File: src/rtl/pwm_capture.sv
// pwm_capture: measures the period and high time of an incoming PWM waveform
// in clock cycles.
//
// Each rising edge after the first one closes a period and produces one
// measurement, so a steady waveform gives a pulse per period. If no edge
// arrives for TIMEOUT cycles, the outputs are zeroed and a sticky timeout
// flag is raised.
//
// Ports:
//   clk        system clock, rising edge
//   rst_n      asynchronous active-low reset
//   i_pwm      PWM input, asynchronous to clk
//   cap_en     capture enable; low aborts and parks the block in IDLE
//   period     last measured period in cycles (H + L), registered
//   high_time  last measured high time in cycles (H), registered
//   cap_valid  one-cycle pulse when period/high_time take a new measurement
//   timeout    sticky stuck-input flag; cleared by a measurement or by cap_en=0
//
// Handshake: cap_valid is a pure strobe with no ready. period and high_time
// are valid on the cycle cap_valid is high and hold until the next update.
module pwm_capture #(
  parameter logic [31:0] TIMEOUT = 32'd50_000_000
) (
  input  logic        clk,
  input  logic        rst_n,
  input  logic        i_pwm,
  input  logic        cap_en,
  output logic [31:0] period,
  output logic [31:0] high_time,
  output logic        cap_valid,
  output logic        timeout
);

  typedef enum logic [1:0] {
    IDLE = 2'd0,
    ARM  = 2'd1,
    HIGH = 2'd2,
    LOW  = 2'd3
  } state_t;

  // FSM state kept as a named signal so checkers can bind to it directly
  state_t state;
  state_t state_nxt;

  logic s1, s2, s3;
  logic rise, fall;
  logic [31:0] cnt;
  logic [31:0] hi_cnt;
  logic at_limit;

  // Control strobes decoded from state and input events
  logic cnt_load;
  logic cnt_inc;
  logic hi_load;
  logic meas;
  logic tmo;
  logic abort;

  logic [32:0] sum;
  logic [31:0] sum_sat;

  // Two flops for metastability; the third gives a delayed copy for edges
  always_ff @(posedge clk or negedge rst_n) begin
    if (!rst_n) begin
      s1 <= 1'b0;
      s2 <= 1'b0;
      s3 <= 1'b0;
    end else begin
      s1 <= i_pwm;
      s2 <= s1;
      s3 <= s2;
    end
  end

  assign rise     = s2 & ~s3;
  assign fall     = ~s2 & s3;
  assign at_limit = (cnt == TIMEOUT);

  // hi_cnt and cnt are both bounded by TIMEOUT, so a 33-bit sum cannot
  // overflow; saturate it back into the 32-bit output.
  assign sum     = {1'b0, cnt} + {1'b0, hi_cnt};
  assign sum_sat = sum[32] ? 32'hFFFF_FFFF : sum[31:0];

  // State register
  always_ff @(posedge clk or negedge rst_n) begin
    if (!rst_n) begin
      state <= IDLE;
    end else begin
      state <= state_nxt;
    end
  end

  // Next-state logic
  always_comb begin
    state_nxt = state;
    if (!cap_en) begin
      state_nxt = IDLE;
    end else begin
      case (state)
        IDLE: state_nxt = ARM;
        ARM:  if (rise) state_nxt = HIGH;
        HIGH: begin
          if (fall) begin
            state_nxt = LOW;
          end else if (at_limit) begin
            state_nxt = ARM;
          end
        end
        LOW: begin
          if (rise) begin
            state_nxt = HIGH;
          end else if (at_limit) begin
            state_nxt = ARM;
          end
        end
        default: state_nxt = IDLE;
      endcase
    end
  end

  // Output/strobe decode. An edge arriving in the same cycle the counter
  // hits TIMEOUT wins over the timeout.
  always_comb begin
    cnt_load = 1'b0;
    cnt_inc  = 1'b0;
    hi_load  = 1'b0;
    meas     = 1'b0;
    tmo      = 1'b0;
    abort    = 1'b0;
    if (!cap_en) begin
      abort = 1'b1;
    end else begin
      case (state)
        ARM: begin
          if (rise) cnt_load = 1'b1;
        end
        HIGH: begin
          if (fall) begin
            hi_load  = 1'b1;
            cnt_load = 1'b1;
          end else if (at_limit) begin
            tmo = 1'b1;
          end else begin
            cnt_inc = 1'b1;
          end
        end
        LOW: begin
          if (rise) begin
            meas     = 1'b1;
            cnt_load = 1'b1;
          end else if (at_limit) begin
            tmo = 1'b1;
          end else begin
            cnt_inc = 1'b1;
          end
        end
        default: ;
      endcase
    end
  end

  // Counter: 1 on a period/segment start, +1 while measuring, otherwise 0
  always_ff @(posedge clk or negedge rst_n) begin
    if (!rst_n) begin
      cnt <= 32'd0;
    end else if (cnt_load) begin
      cnt <= 32'd1;
    end else if (cnt_inc) begin
      cnt <= cnt + 32'd1;
    end else begin
      cnt <= 32'd0;
    end
  end

  always_ff @(posedge clk or negedge rst_n) begin
    if (!rst_n) begin
      hi_cnt <= 32'd0;
    end else if (hi_load) begin
      hi_cnt <= cnt;
    end
  end

  // Result registers. meas and tmo are mutually exclusive, and abort
  // excludes both.
  always_ff @(posedge clk or negedge rst_n) begin
    if (!rst_n) begin
      period    <= 32'd0;
      high_time <= 32'd0;
      cap_valid <= 1'b0;
      timeout   <= 1'b0;
    end else begin
      cap_valid <= meas;
      if (meas) begin
        period    <= sum_sat;
        high_time <= hi_cnt;
        timeout   <= 1'b0;
      end else if (tmo) begin
        period    <= 32'd0;
        high_time <= 32'd0;
        timeout   <= 1'b1;
      end else if (abort) begin
        timeout <= 1'b0;
      end
    end
  end

endmodule

File: config.mk
export PLATFORM = asap7
export DESIGN_NAME = pwm_capture
export DESIGN_NICKNAME = d
export VERILOG_FILES = /design/src/rtl/pwm_capture.sv
export SDC_FILE = /design/constraint.sdc
export NUM_CORES = 1
export LEC_CHECK = 0
export BUFFER_PORTS_ARGS = -buffer_cell BUFx2_ASAP7_75t_R
export CAP_MARGIN = 20
export CORE_ASPECT_RATIO = 1.1
export CORE_MARGIN = 1
export CORE_UTILIZATION = 60
export CORNER = WC
export DETAILED_ROUTE_END_ITERATION = 12
export GPL_TIMING_DRIVEN = 1
export PLACE_DENSITY = 0.87
export SLEW_MARGIN = 5
export SYNTH_ARGS = -nofsm -noshare
export SYNTH_HDL_FRONTEND = slang
export SYNTH_SLANG_ARGS = --single-unit
File: constraint.sdc
# times in ps, capacitances in fF
create_clock -name clk -period 1450 [get_ports clk]
set_clock_uncertainty 15 [all_clocks]
set_input_delay 72.5 -clock clk [delete_from_list [all_inputs] [get_ports clk]]
set_output_delay 72.5 -clock clk [all_outputs]
set_load 5 [all_outputs]
### Word-level counts from Yosys, hierarchy flattened

Cells that the tools add are included.

* bits in registers: 135
* input port bits: 4
* output and inout bits: 66
* logic and storage cells: 58

* add/subtract/negate cells: 2
* equal/unequal tests: 6
* mux-type cells: 33
* bitwise gates (word level): 4
* reduce and logical (&&, ||, !) cells: 3

Operators with widths (count)
* 2-to-1 mux 32 bit: 6
* adder 32 x 32 -> 33 bit: 1
* adder 32 x 1 -> 32 bit, second input constant: 1
* equality test 32 x 26 -> 1 bit, second input constant: 1
* 2-to-1 mux 1 bit: 18
* 2-to-1 mux 2 bit: 5
* case mux 2 bit (4 select lines): 1
* case mux 1 bit (2 select lines): 3
* equality test 2 bit, second input constant: 2
* inequality test 3 x 1 -> 1 bit, second input constant: 1
* inequality test 3 bit, second input constant: 1
* AND 1 bit: 2
* equality test 2 x 1 -> 1 bit, second input constant: 1
* zero test 2 bit: 1
* inverter 1 bit: 2
* nonzero test 2 bit: 1
* OR reduction 2 bit: 1

### Longest topological paths before layout

Gate-level depths: netlist of run 1.

* word-level depth: 7
* mapped depth: 13
* gate-level depth less buffers: 10

### Worst setup path before layout of run 1

OpenSTA, ideal clock, no wires.

* path kind: register to register
* start: register cnt[1]
* end: register cnt[30]
* setup time: 33.9 ps
* arrival time: 711.3 ps
* required time: 1401.1 ps
* setup slack: 689.8 ps
* cell stages (with the launch flop): 10
* path buffers: 2
* period minus slack after synthesis: 760.2 ps
* path through: DFFASRHQNx1 > BUFx3 > OR5x1 > OR5x1 > BUFx3 > OR4x1 > OR5x1 > OR5x1 > XOR2x2 > AND2x2

* cells in the longest elaborated chain, start to end: 7
* elaborated cells between the ends (all ways): 9
* those cells by class: add/sub (1); eq/ne (1); mux (7)

Ends and longest elaborated chain
* start, declared: RTL line 47 `logic [31:0] cnt;`
* start signal, assigned: RTL line 169 `cnt <= cnt + 32'd1;`
* parallel branches: the longest is 5 deep, another holds adder 32 x 1 -> 32 bit
* 2-to-1 mux 32 bit *: RTL line 168 `end else if (cnt_inc) begin`
* 2-to-1 mux 32 bit *: RTL line 166 `end else if (cnt_load) begin`

Every way passes the cells marked *.
A chain may end at the register's enable or synchronous reset.

### Worst setup path in the final report of run 1

* start: register cnt[2]
* end: register cnt[30]

The elaborated chain is that of the path after synthesis.

==> results.json, run 1 <==
{
  "outcome": "finished clean",
  "irDropWorstVdd_mv": 0.797,
  "cts_buffers": 17,
  "detail_route.iter0.violations": 248,
  "drc": 0,
  "slowest_stage": "DFFASRHQNx1",
  "synth_seq_cells": 135,
  "p_int_mw": 0.190,
  "fin_crit_sh_pct": 55.9,
  "diodes": 0,
  "tritoncts": "done",
  "regToRegSetupSlack_ps": 640,
  "final_nets": 1095,
  "m4_usage_pct": 2.52,
  "startpoint": "cnt[2]",
  "dpl.cell_count": 1174,
  "port_buffers": 69,
  "dr_wl_m4_um": 284,
  "synth_area_sq_um": 130,
  "cp_top_family": "simple AND/OR/NAND/NOR gates",
  "p_sw_share_pct": 35.3,
  "critPathLaunchType": "flip-flop",
  "clkSinkCount": 135,
  "overflow": 0,
  "p_leak_nw": 1540,
  "cp_max_fo": 12,
  "finalPower_mw": 0.295,
  "wl_m2_um": 890,
  "max_freq_mhz": 1230,
  "synth_seq_area_share_pct": 39.3,
  "synth_ff_type": "DFFASRHQNx1",
  "cp.arrival_ps": 888,
  "h-tree-depth": 4,
  "max_cap_violations": 0,
  "path_common_cell": "OR5x1",
  "min_to": "timeout",
  "die_area_sq_um": 280,
  "fill_cells": 1067,
  "wl_mm": 2.42,
  "dpl-instance-area_sq_um": 138,
  "hold_path.class": "input pin to flip-flop",
  "drive_gt1_share_pct": 31.7,
  "cp_cell_sequence": "OR5x1 > OR5x1 > OR4x1 > OR5x1 > OR5x1 > XOR2x2 > AND2x2",
  "utilization_pct": 68.3,
  "timing.rr.start": "cnt[2]",
  "clock_power_share_pct": 30.2,
  "grt_pass1_vias": 7945,
  "crit_type": "flip-flop to flip-flop",
  "fin_setup_tns_ps": 0,
  "slowest_delay_ps": 149,
  "grt_max_degree": 73,
  "clock_path_buffers": 2,
  "grt_pass1_wl_mm": 3.96,
  "grt_usage_pct": 10.7,
  "die_h_um": 17.5,
  "clk_latency_ps": 127,
  "hp-start": "cap_en",
  "cp-end-kind": "flip-flop",
  "post-route-min-period_ps": 810,
  "hold_viol": 0,
  "hpwl_mm": 1.79,
  "timing.rr.end": "cnt[30]",
  "grtUsagem3_pct": 21.2,
  "yosysWarnings": 1,
  "crit_buf_inv": 0,
  "worst_pin_slew_ps": 242,
  "holdPathStages": 3,
  "async_flop_share_pct": 100,
  "fin_area_sq_um": 144,
  "seq_power_share_pct": 36.9,
  "postSynthAreaPerCell_sq_um": 0.138,
  "place.gp.congestion": 0.576,
  "finalSetupViolations": 0,
  "fp.coreArea_sq_um": 211,
  "crit_required_ps": 1528,
  "pwr_density_cell_mw_per_mm2": 2040,
  "cts-resized-gates": 0,
  "drv_slew": 0,
  "wire_per_inst_um": 2.00,
  "combPwrFrac_pct": 32.9,
  "vias": 8987,
  "reg2reg_depth": 7,
  "mostFrequentLayoutCells": "DFFASRHQNx1 (135), TIEHIx1 (135), INVx1 (95)",
  "ant_nets": 0,
  "start_util_pct": 61.6,
  "cts.clk_slew.worst_paths_ps": 22,
  "die_w_um": 16.0,
  "cts_root_buf": "BUFx4",
  "m2_usage_pct": 26.2,
  "drt_first_pass_iters": 4,
  "ios": 70,
  "wl_m3_mm": 1.20,
  "rsz0062_at_grt": "no",
  "synthToLayoutAreaGrowth_pct": 10.9,
  "fin_cells": 1213,
  "post_drt_via_cell_ratio": 7.41,
  "top_usage_layer": "M2",
  "p_sw_mw": 0.104,
  "row_count": 56,
  "ys_types": 38,
  "maxSlewHeadroom_pct": 24.5,
  "netlist_instances": 942
}
[cell families (layout without fill, tap and decap cells)]
kind of cell	count (synthesis)	after routing	synth area share, %
other cells	1	135	0.0336
compound gates	206	206	18.8
buf+inv	186	211	8.31
flops	135	135	39.3
simple gates	319	319	22.3
xor+xnor	75	75	9.24
fa+ha+maj	20	20	2.07
[sequential cells by signal, summed over array words and instances, names as in the netlist]
| name | cells |
|---|---|
| state | 2 |
| timeout | 1 |
| s3 | 1 |
| high_time | 32 |
| hi_cnt | 32 |
| period | 32 |
| s1 | 1 |
| s2 | 1 |
| cap_valid | 1 |
| cnt | 32 |
[through the flow]
step           setup WS (ps)  hold slack [ps]
2_1_floorplan            690             29.3
3_3_place_gp             657             52.9
3_5_place_dp             649             54.3
4_1_cts                  644             5.68
5_1_grt                  626             2.68
6_report                 640             7.87
[power by group through the flow]
stage / combinational [mW] / clock, mW / sequential [mW]
CTS: 0.0974 / 0.0897 / 0.109
finish: 0.0971 / 0.0893 / 0.109
global placement: 0.0956 / 0 / 0.110
floorplan: 0.0896 / 0 / 0.0999
global route: 0.102 / 0.0930 / 0.110
detailed placement: 0.0967 / 0 / 0.110
[worst max-delay path by stage]
| stage | endpoint | depth (start not counted) | slack [ps] |
|---|---|---|---|
| finish | cnt[30] | 7 | 640 |
| global route | cnt[30] | 7 | 626 |
| CTS | cnt[30] | 7 | 644 |
| detailed placement | cnt[30] | 7 | 649 |
| global placement | cnt[30] | 7 | 657 |
| floorplan | cnt[30] | 9 | 690 |
[per-layer routing]
layer | up-vias | share of wire (%)
M4 | 57 | 12
M3 | 630 | 49
M6 | 0 | 0.041
M7 | - | 0
M1 | 3322 | -
M5 | 4 | 1.9
M2 | 4974 | 37
[layout make-up]
type	count	area, sq um	share of cell area [%]
Clock buffer	26	4.99	3.45
Inverter	96	4.23	2.93
Sequential cell	135	51.2	35.4
Clock inverter	4	0.335	0.232
Timing Repair Buffer	85	6.34	4.39
Multi-Input combinational cell	620	68.2	47.2
Tie cell	135	5.90	4.09
Tap cell	112	3.27	2.26
[cells in the mapped netlist (34+ instances only)]
library cell	count	area (sq um)
INVx1	96	4.20
OR3x1	71	6.21
AND2x2	51	4.46
AO21x1	34	2.97
DFFASRHQNx1	135	51.2
OA21x2	35	3.57
AOI21x1	34	3.97
OAI21x1	50	5.83
NAND2x1	66	5.77
BUFx2	86	6.27
XOR2x2	42	6.74
[worst register-to-register path: stages (launching register included)]
cell and delay [ps]:
DFFASRHQNx1 149, OR5x1 111, OR5x1 116, OR4x1 97
OR5x1 105, OR5x1 99, XOR2x2 60, AND2x2 29
[what timing repair did]
| item | 4_1_cts | 5_1_grt |
|---|---|---|
| hold endpoints to repair | 68 | 0 |
| setup buffers | 0 | 0 |
| hold buffers | 9 | 0 |
Power figures use the tool's default switching activity.
==> inputs of run 2 (changes only) <==
- CORE_UTILIZATION: 60 -> 55
- PLACE_DENSITY: 0.87 -> 0.84
- clock period: 1450 -> 730 ps (I/O delays scaled with it)
==> run 2 against run 1 <==
Via count increased by 1.7%; register-to-register slack worse by 570 ps; sequential cell count unchanged; first-iteration DRC count decreased by 20%; die area grew 8.0%; utilization is 5.3 points lower; global-route usage decreased by 0.48 points; maximum frequency up 22%; power is 94% higher; sequential share of layout area down 0.56 points; non-clock buffer count grew 32.
==> results.json, run 2 (synthesis gave the netlist of run 1 again) <==
{
  "outcome": "finished clean",
  "drive_gt1_share_pct": 33.7,
  "hold_buffers": 13,
  "max_freq_mhz": 1510,
  "cts.clk_slew.worst_paths_ps": 23,
  "hold_viol": 0,
  "vias": 9142,
  "wl_m2_um": 925,
  "combPwrFrac_pct": 33.9,
  "p_int_mw": 0.361,
  "die_area_sq_um": 302,
  "port_buffers": 69,
  "diodes": 0,
  "post_drt_via_cell_ratio": 7.30,
  "start_util_pct": 55.9,
  "synthToLayoutAreaGrowth_pct": 12.7,
  "crit_required_ps": 806,
  "clock_power_share_pct": 28.8,
  "fin_area_sq_um": 147,
  "cts_buffers": 17,
  "p_sw_share_pct": 36.7,
  "wire_per_inst_um": 2.00,
  "overflow": 0,
  "hold_path.class": "input pin to async pin",
  "worst_pin_slew_ps": 256,
  "die_h_um": 18.1,
  "cts_setup_buffers": 0,
  "worst_slack_ps": 65.8,
  "wl_m3_mm": 1.23,
  "h-tree-depth": 4,
  "drt_first_pass_iters": 4,
  "row_count": 59,
  "drv_slew": 0,
  "cp_max_fo": 5,
  "fin_setup_tns_ps": 0,
  "fin_crit_sh_pct": 91.0,
  "post-route-min-period_ps": 664,
  "critPathLaunchType": "flip-flop",
  "wl_mm": 2.50,
  "cp.arrival_ps": 740,
  "p_leak_nw": 1590,
  "maxSlewHeadroom_pct": 19.9,
  "ant_nets": 0,
  "max_cap_violations": 0,
  "clkSinkCount": 135,
  "clk_latency_ps": 125,
  "seq_power_share_pct": 37.3,
  "hpwl_mm": 1.85,
  "final_nets": 1127,
  "cts_root_buf": "BUFx4",
  "pwr_density_cell_mw_per_mm2": 3910,
  "dr_wl_m4_um": 285,
  "p_sw_mw": 0.211,
  "rsz0062_at_grt": "no",
  "dp_worst_setup_slack_ps": 76.1,
  "grt_pass1_wl_mm": 4.04,
  "tritoncts": "done",
  "cp-end-kind": "flip-flop",
  "detail_route.iter0.violations": 199,
  "ios": 70,
  "dpl.cell_count": 1208,
  "crit_type": "flip-flop to flip-flop",
  "grt_max_degree": 78,
  "finalSetupViolations": 0,
  "irDropWorstVdd_mv": 1.73,
  "mostFrequentLayoutCells": "DFFASRHQNx1 (135), TIEHIx1 (135), BUFx2 (111)",
  "fin_cells": 1252,
  "finalPower_mw": 0.573,
  "die_w_um": 16.7,
  "place.gp.congestion": 0.577,
  "fp.coreArea_sq_um": 233,
  "grt_usage_pct": 10.2,
  "drc": 0,
  "grt_pass1_vias": 8091,
  "dpl-instance-area_sq_um": 141,
  "clock_path_buffers": 2
}
==> run 2: cell count changes in the layout (fill, tap and decap cells not counted) <==
cell	delta
BUFx2	+29
BUFx5	+1
INVx4	+1
BUFx10	-3
INVx5	+2
INVx6	+1
BUFx8	-1
BUFx6f	+1
INVx3	+1
BUFx3	+1
==> run 2: area by class of cell <==
| class | count | area, sq um |
|---|---|---|
| fill | 1181 | 86.4 |
| multi-input combinational | 620 | 68.2 |
| sequential | 135 | 51.2 |
| timing repair buffer | 117 | 8.91 |
| tie | 135 | 5.90 |
| inverter | 96 | 4.23 |
| clock buffer | 22 | 4.10 |
| tap | 118 | 3.44 |
| clock inverter | 9 | 0.816 |
==> run 2: power by group through the flow <==
stage | sequential (mW) | combinational (mW) | clock, mW
2_1_floorplan | 0.198 | 0.177 | 0
5_1_grt | 0.217 | 0.203 | 0.173
3_5_place_dp | 0.217 | 0.193 | 0
4_1_cts | 0.214 | 0.195 | 0.167
6_report | 0.214 | 0.194 | 0.165
3_3_place_gp | 0.216 | 0.191 | 0
==> run 2: critical path: stages, from the launching register on <==
cell and delay [ps]:
DFFASRHQNx1 99, OR5x1 83, OR5x1 82, OR4x1 69
OR5x1 96, OR5x1 100, XOR2x2 59, AND2x2 28
==> run 2: final timing paths <==
| check | to | slack, ps | depth (start not counted) | from |
|---|---|---|---|---|
| max reg2reg | cnt[30] | 66 | 7 | cnt[0] |
| max | cnt[30] | 66 | 7 | cnt[0] |
| min reg2reg | s2 | 52 | 1 | s1 |
| min in group clk | timeout | 22 | 5 | cap_en |
| min | high_time[8] | 11 | 5 | rst_n |
| max in group asynchronous | cnt[21] | 582 | 5 | rst_n |
==> run 2: metrics by stage <==
step | util, % | hold slack, ps
6_report | 63.0 | 10.9
5_1_grt | 63.0 | 7.82
4_1_cts | 63.0 | 10.0
3_5_place_dp | 60.4 | 28.6
3_3_place_gp | 60.4 | 28.6
2_1_floorplan | - | -6.75
==> run 2: metal layers <==
metal,global-route usage [%],share of wire (%),up-vias
M1,-,-,3387
M2,24.5,37,5080
M3,20.3,49,614
M4,2.79,11,61
M5,2.51,2.5,0
M6,0,0,0
M7,0,0,-
==> inputs of run 3 (changes only) <==
- MAX_ROUTING_LAYER: not set -> M5
==> run 3 against run 2 <==
Global-route usage grew 3.1 points; critical path depth unchanged; sequential power about the same; non-clock buffer count rose by 1; cell count about the same; maximum frequency shrank 0.30%; critical path type unchanged; critical endpoint unchanged; largest power group unchanged.
==> results.json, run 3 (synthesis gave the netlist of run 1 again) <==
{
  "die_area_sq_um": 302,
  "fill_cells": 1205,
  "die_h_um": 18.1,
  "hpwl_mm": 1.87,
  "cts.clk_slew.worst_paths_ps": 23,
  "place.gp.congestion": 0.640,
  "drc": 0,
  "cp_top_family": "simple AND/OR/NAND/NOR gates",
  "wire_per_inst_um": 2.01,
  "detail_route.iter0.violations": 198,
  "overflow": 0,
  "maxSlewHeadroom_pct": 26.0,
  "finalSetupViolations": 0,
  "cp.arrival_ps": 744,
  "path_common_cell": "OR5x1",
  "ios": 70,
  "clock_path_buffers": 2,
  "pwr_density_cell_mw_per_mm2": 3890,
  "cp_cell_sequence": "OR5x1 > OR5x1 > OR4x1 > OR5x1 > OR5x1 > XOR2x2 > AND2x2",
  "grt_pass1_vias": 8225,
  "hold_viol": 0,
  "outcome": "finished clean",
  "ant_nets": 0,
  "crit_buf_inv": 0,
  "h-tree-depth": 4,
  "rsz0062_at_grt": "no",
  "port_buffers": 69,
  "row_count": 59,
  "max_freq_mhz": 1500,
  "worst_pin_slew_ps": 237,
  "drive_gt1_share_pct": 33.7,
  "multi_input_area_sq_um": 68.2,
  "clkSinkCount": 135,
  "crit_type": "flip-flop to flip-flop",
  "fin_cells": 1253,
  "grt_max_degree": 98,
  "crit_required_ps": 808,
  "seq_area_sq_um": 51.2,
  "diodes": 0,
  "irDropWorstVdd_mv": 1.44,
  "tritoncts": "done",
  "timing.rr.end": "cnt[30]",
  "cp-end-kind": "flip-flop",
  "drt_first_pass_iters": 4,
  "die_w_um": 16.7,
  "dr_wl_m4_um": 274,
  "fp.coreArea_sq_um": 233,
  "grt_usage_pct": 13.3,
  "utilization_pct": 62.9,
  "reg2reg_depth": 7,
  "fin_crit_sh_pct": 91.3,
  "max_cap_violations": 0,
  "dpl.cell_count": 1208,
  "cts_root_buf": "BUFx4",
  "vias": 9041,
  "wl_m3_mm": 1.27,
  "fin_setup_tns_ps": 0,
  "drv_slew": 0,
  "wl_mm": 2.52,
  "slowest_stage": "DFFASRHQNx1",
  "p_leak_nw": 1590,
  "slowest_delay_ps": 100,
  "post-route-min-period_ps": 666,
  "critPathLaunchType": "flip-flop",
  "synthToLayoutAreaGrowth_pct": 12.6,
  "final_nets": 1128,
  "grt_pass1_wl_mm": 4.04,
  "clk_latency_ps": 126,
  "start_util_pct": 55.9,
  "cp_max_fo": 5,
  "hold_path.class": "input pin to async pin",
  "wl_m2_um": 941,
  "mostFrequentLayoutCells": "DFFASRHQNx1 (135), TIEHIx1 (135), BUFx2 (112)",
  "cts_buffers": 17,
  "regToRegSetupSlack_ps": 64,
  "timing.rr.start": "cnt[0]",
  "post_drt_via_cell_ratio": 7.22
}
[run 3: changes by cell type in the layout (fill, tap and decap cells not counted)]
cell and change:
BUFx2 +1, BUFx10 -1, BUFx8 -1, INVx4 -1, INVx3 +2, BUFx5 -1, BUFx6f +2
[run 3: worst max-delay path by stage]
stage	startpoint	endpoint	depth (start not counted)
after detailed placement	cnt[0]	cnt[30]	7
after global routing	cnt[0]	period[30]	7
after floorplan	cnt[1]	cnt[30]	9
after CTS	cnt[0]	cnt[30]	7
after global placement	cnt[0]	cnt[30]	7
final	cnt[0]	cnt[30]	7
[run 3: final cells by class]
type / count / area share (%)
sequential: 135 / 34.9
clock inverter: 10 / 0.596
multi-input combinational: 620 / 46.5
inverter: 96 / 2.88
timing repair buffer: 118 / 6.12
tie: 135 / 4.03
tap: 118 / 2.35
clock buffer: 21 / 2.65
[run 3: through the flow]
| step | setup WS (ps) | power, mW | hold slack (ps) | area (sq um) |
|---|---|---|---|---|
| 3_3_place_gp | 79.6 | 0.407 | 28.6 | 141 |
| 2_1_floorplan | -23.0 | 0.375 | -6.75 | 136 |
| 3_5_place_dp | 73.7 | 0.410 | 28.4 | 141 |
| 6_report | 63.8 | 0.570 | 20.1 | 147 |
| 4_1_cts | 68.2 | 0.572 | 18.7 | 147 |
| 5_1_grt | 57.6 | 0.588 | 17.4 | 147 |
[run 3: tightest hold or removal path: stages]
cell and delay (ps):
BUFx2 19, BUFx2 23, BUFx2 23, BUFx5 29, BUFx2 26, BUFx6f 47
[run 3: what timing repair did]
item / in CTS / in global routing
hold buffers: 14 / 0
setup buffers: 0 / 0
endpoints found under the hold margin: 43 / 0
[run 3: metal layers]
metal  GRT usage [%]  share of wire [%]
M7                 -                  0
M6                 -                  0
M5              2.04                1.5
M4              2.45                 11
M3              21.4                 50
M2              24.0                 37
[run 3: where the power goes]
part / internal (mW) / switching (mW)
sequential: 0.180 / 0.0342
clock: 0.0911 / 0.0704
combinational: 0.0863 / 0.107
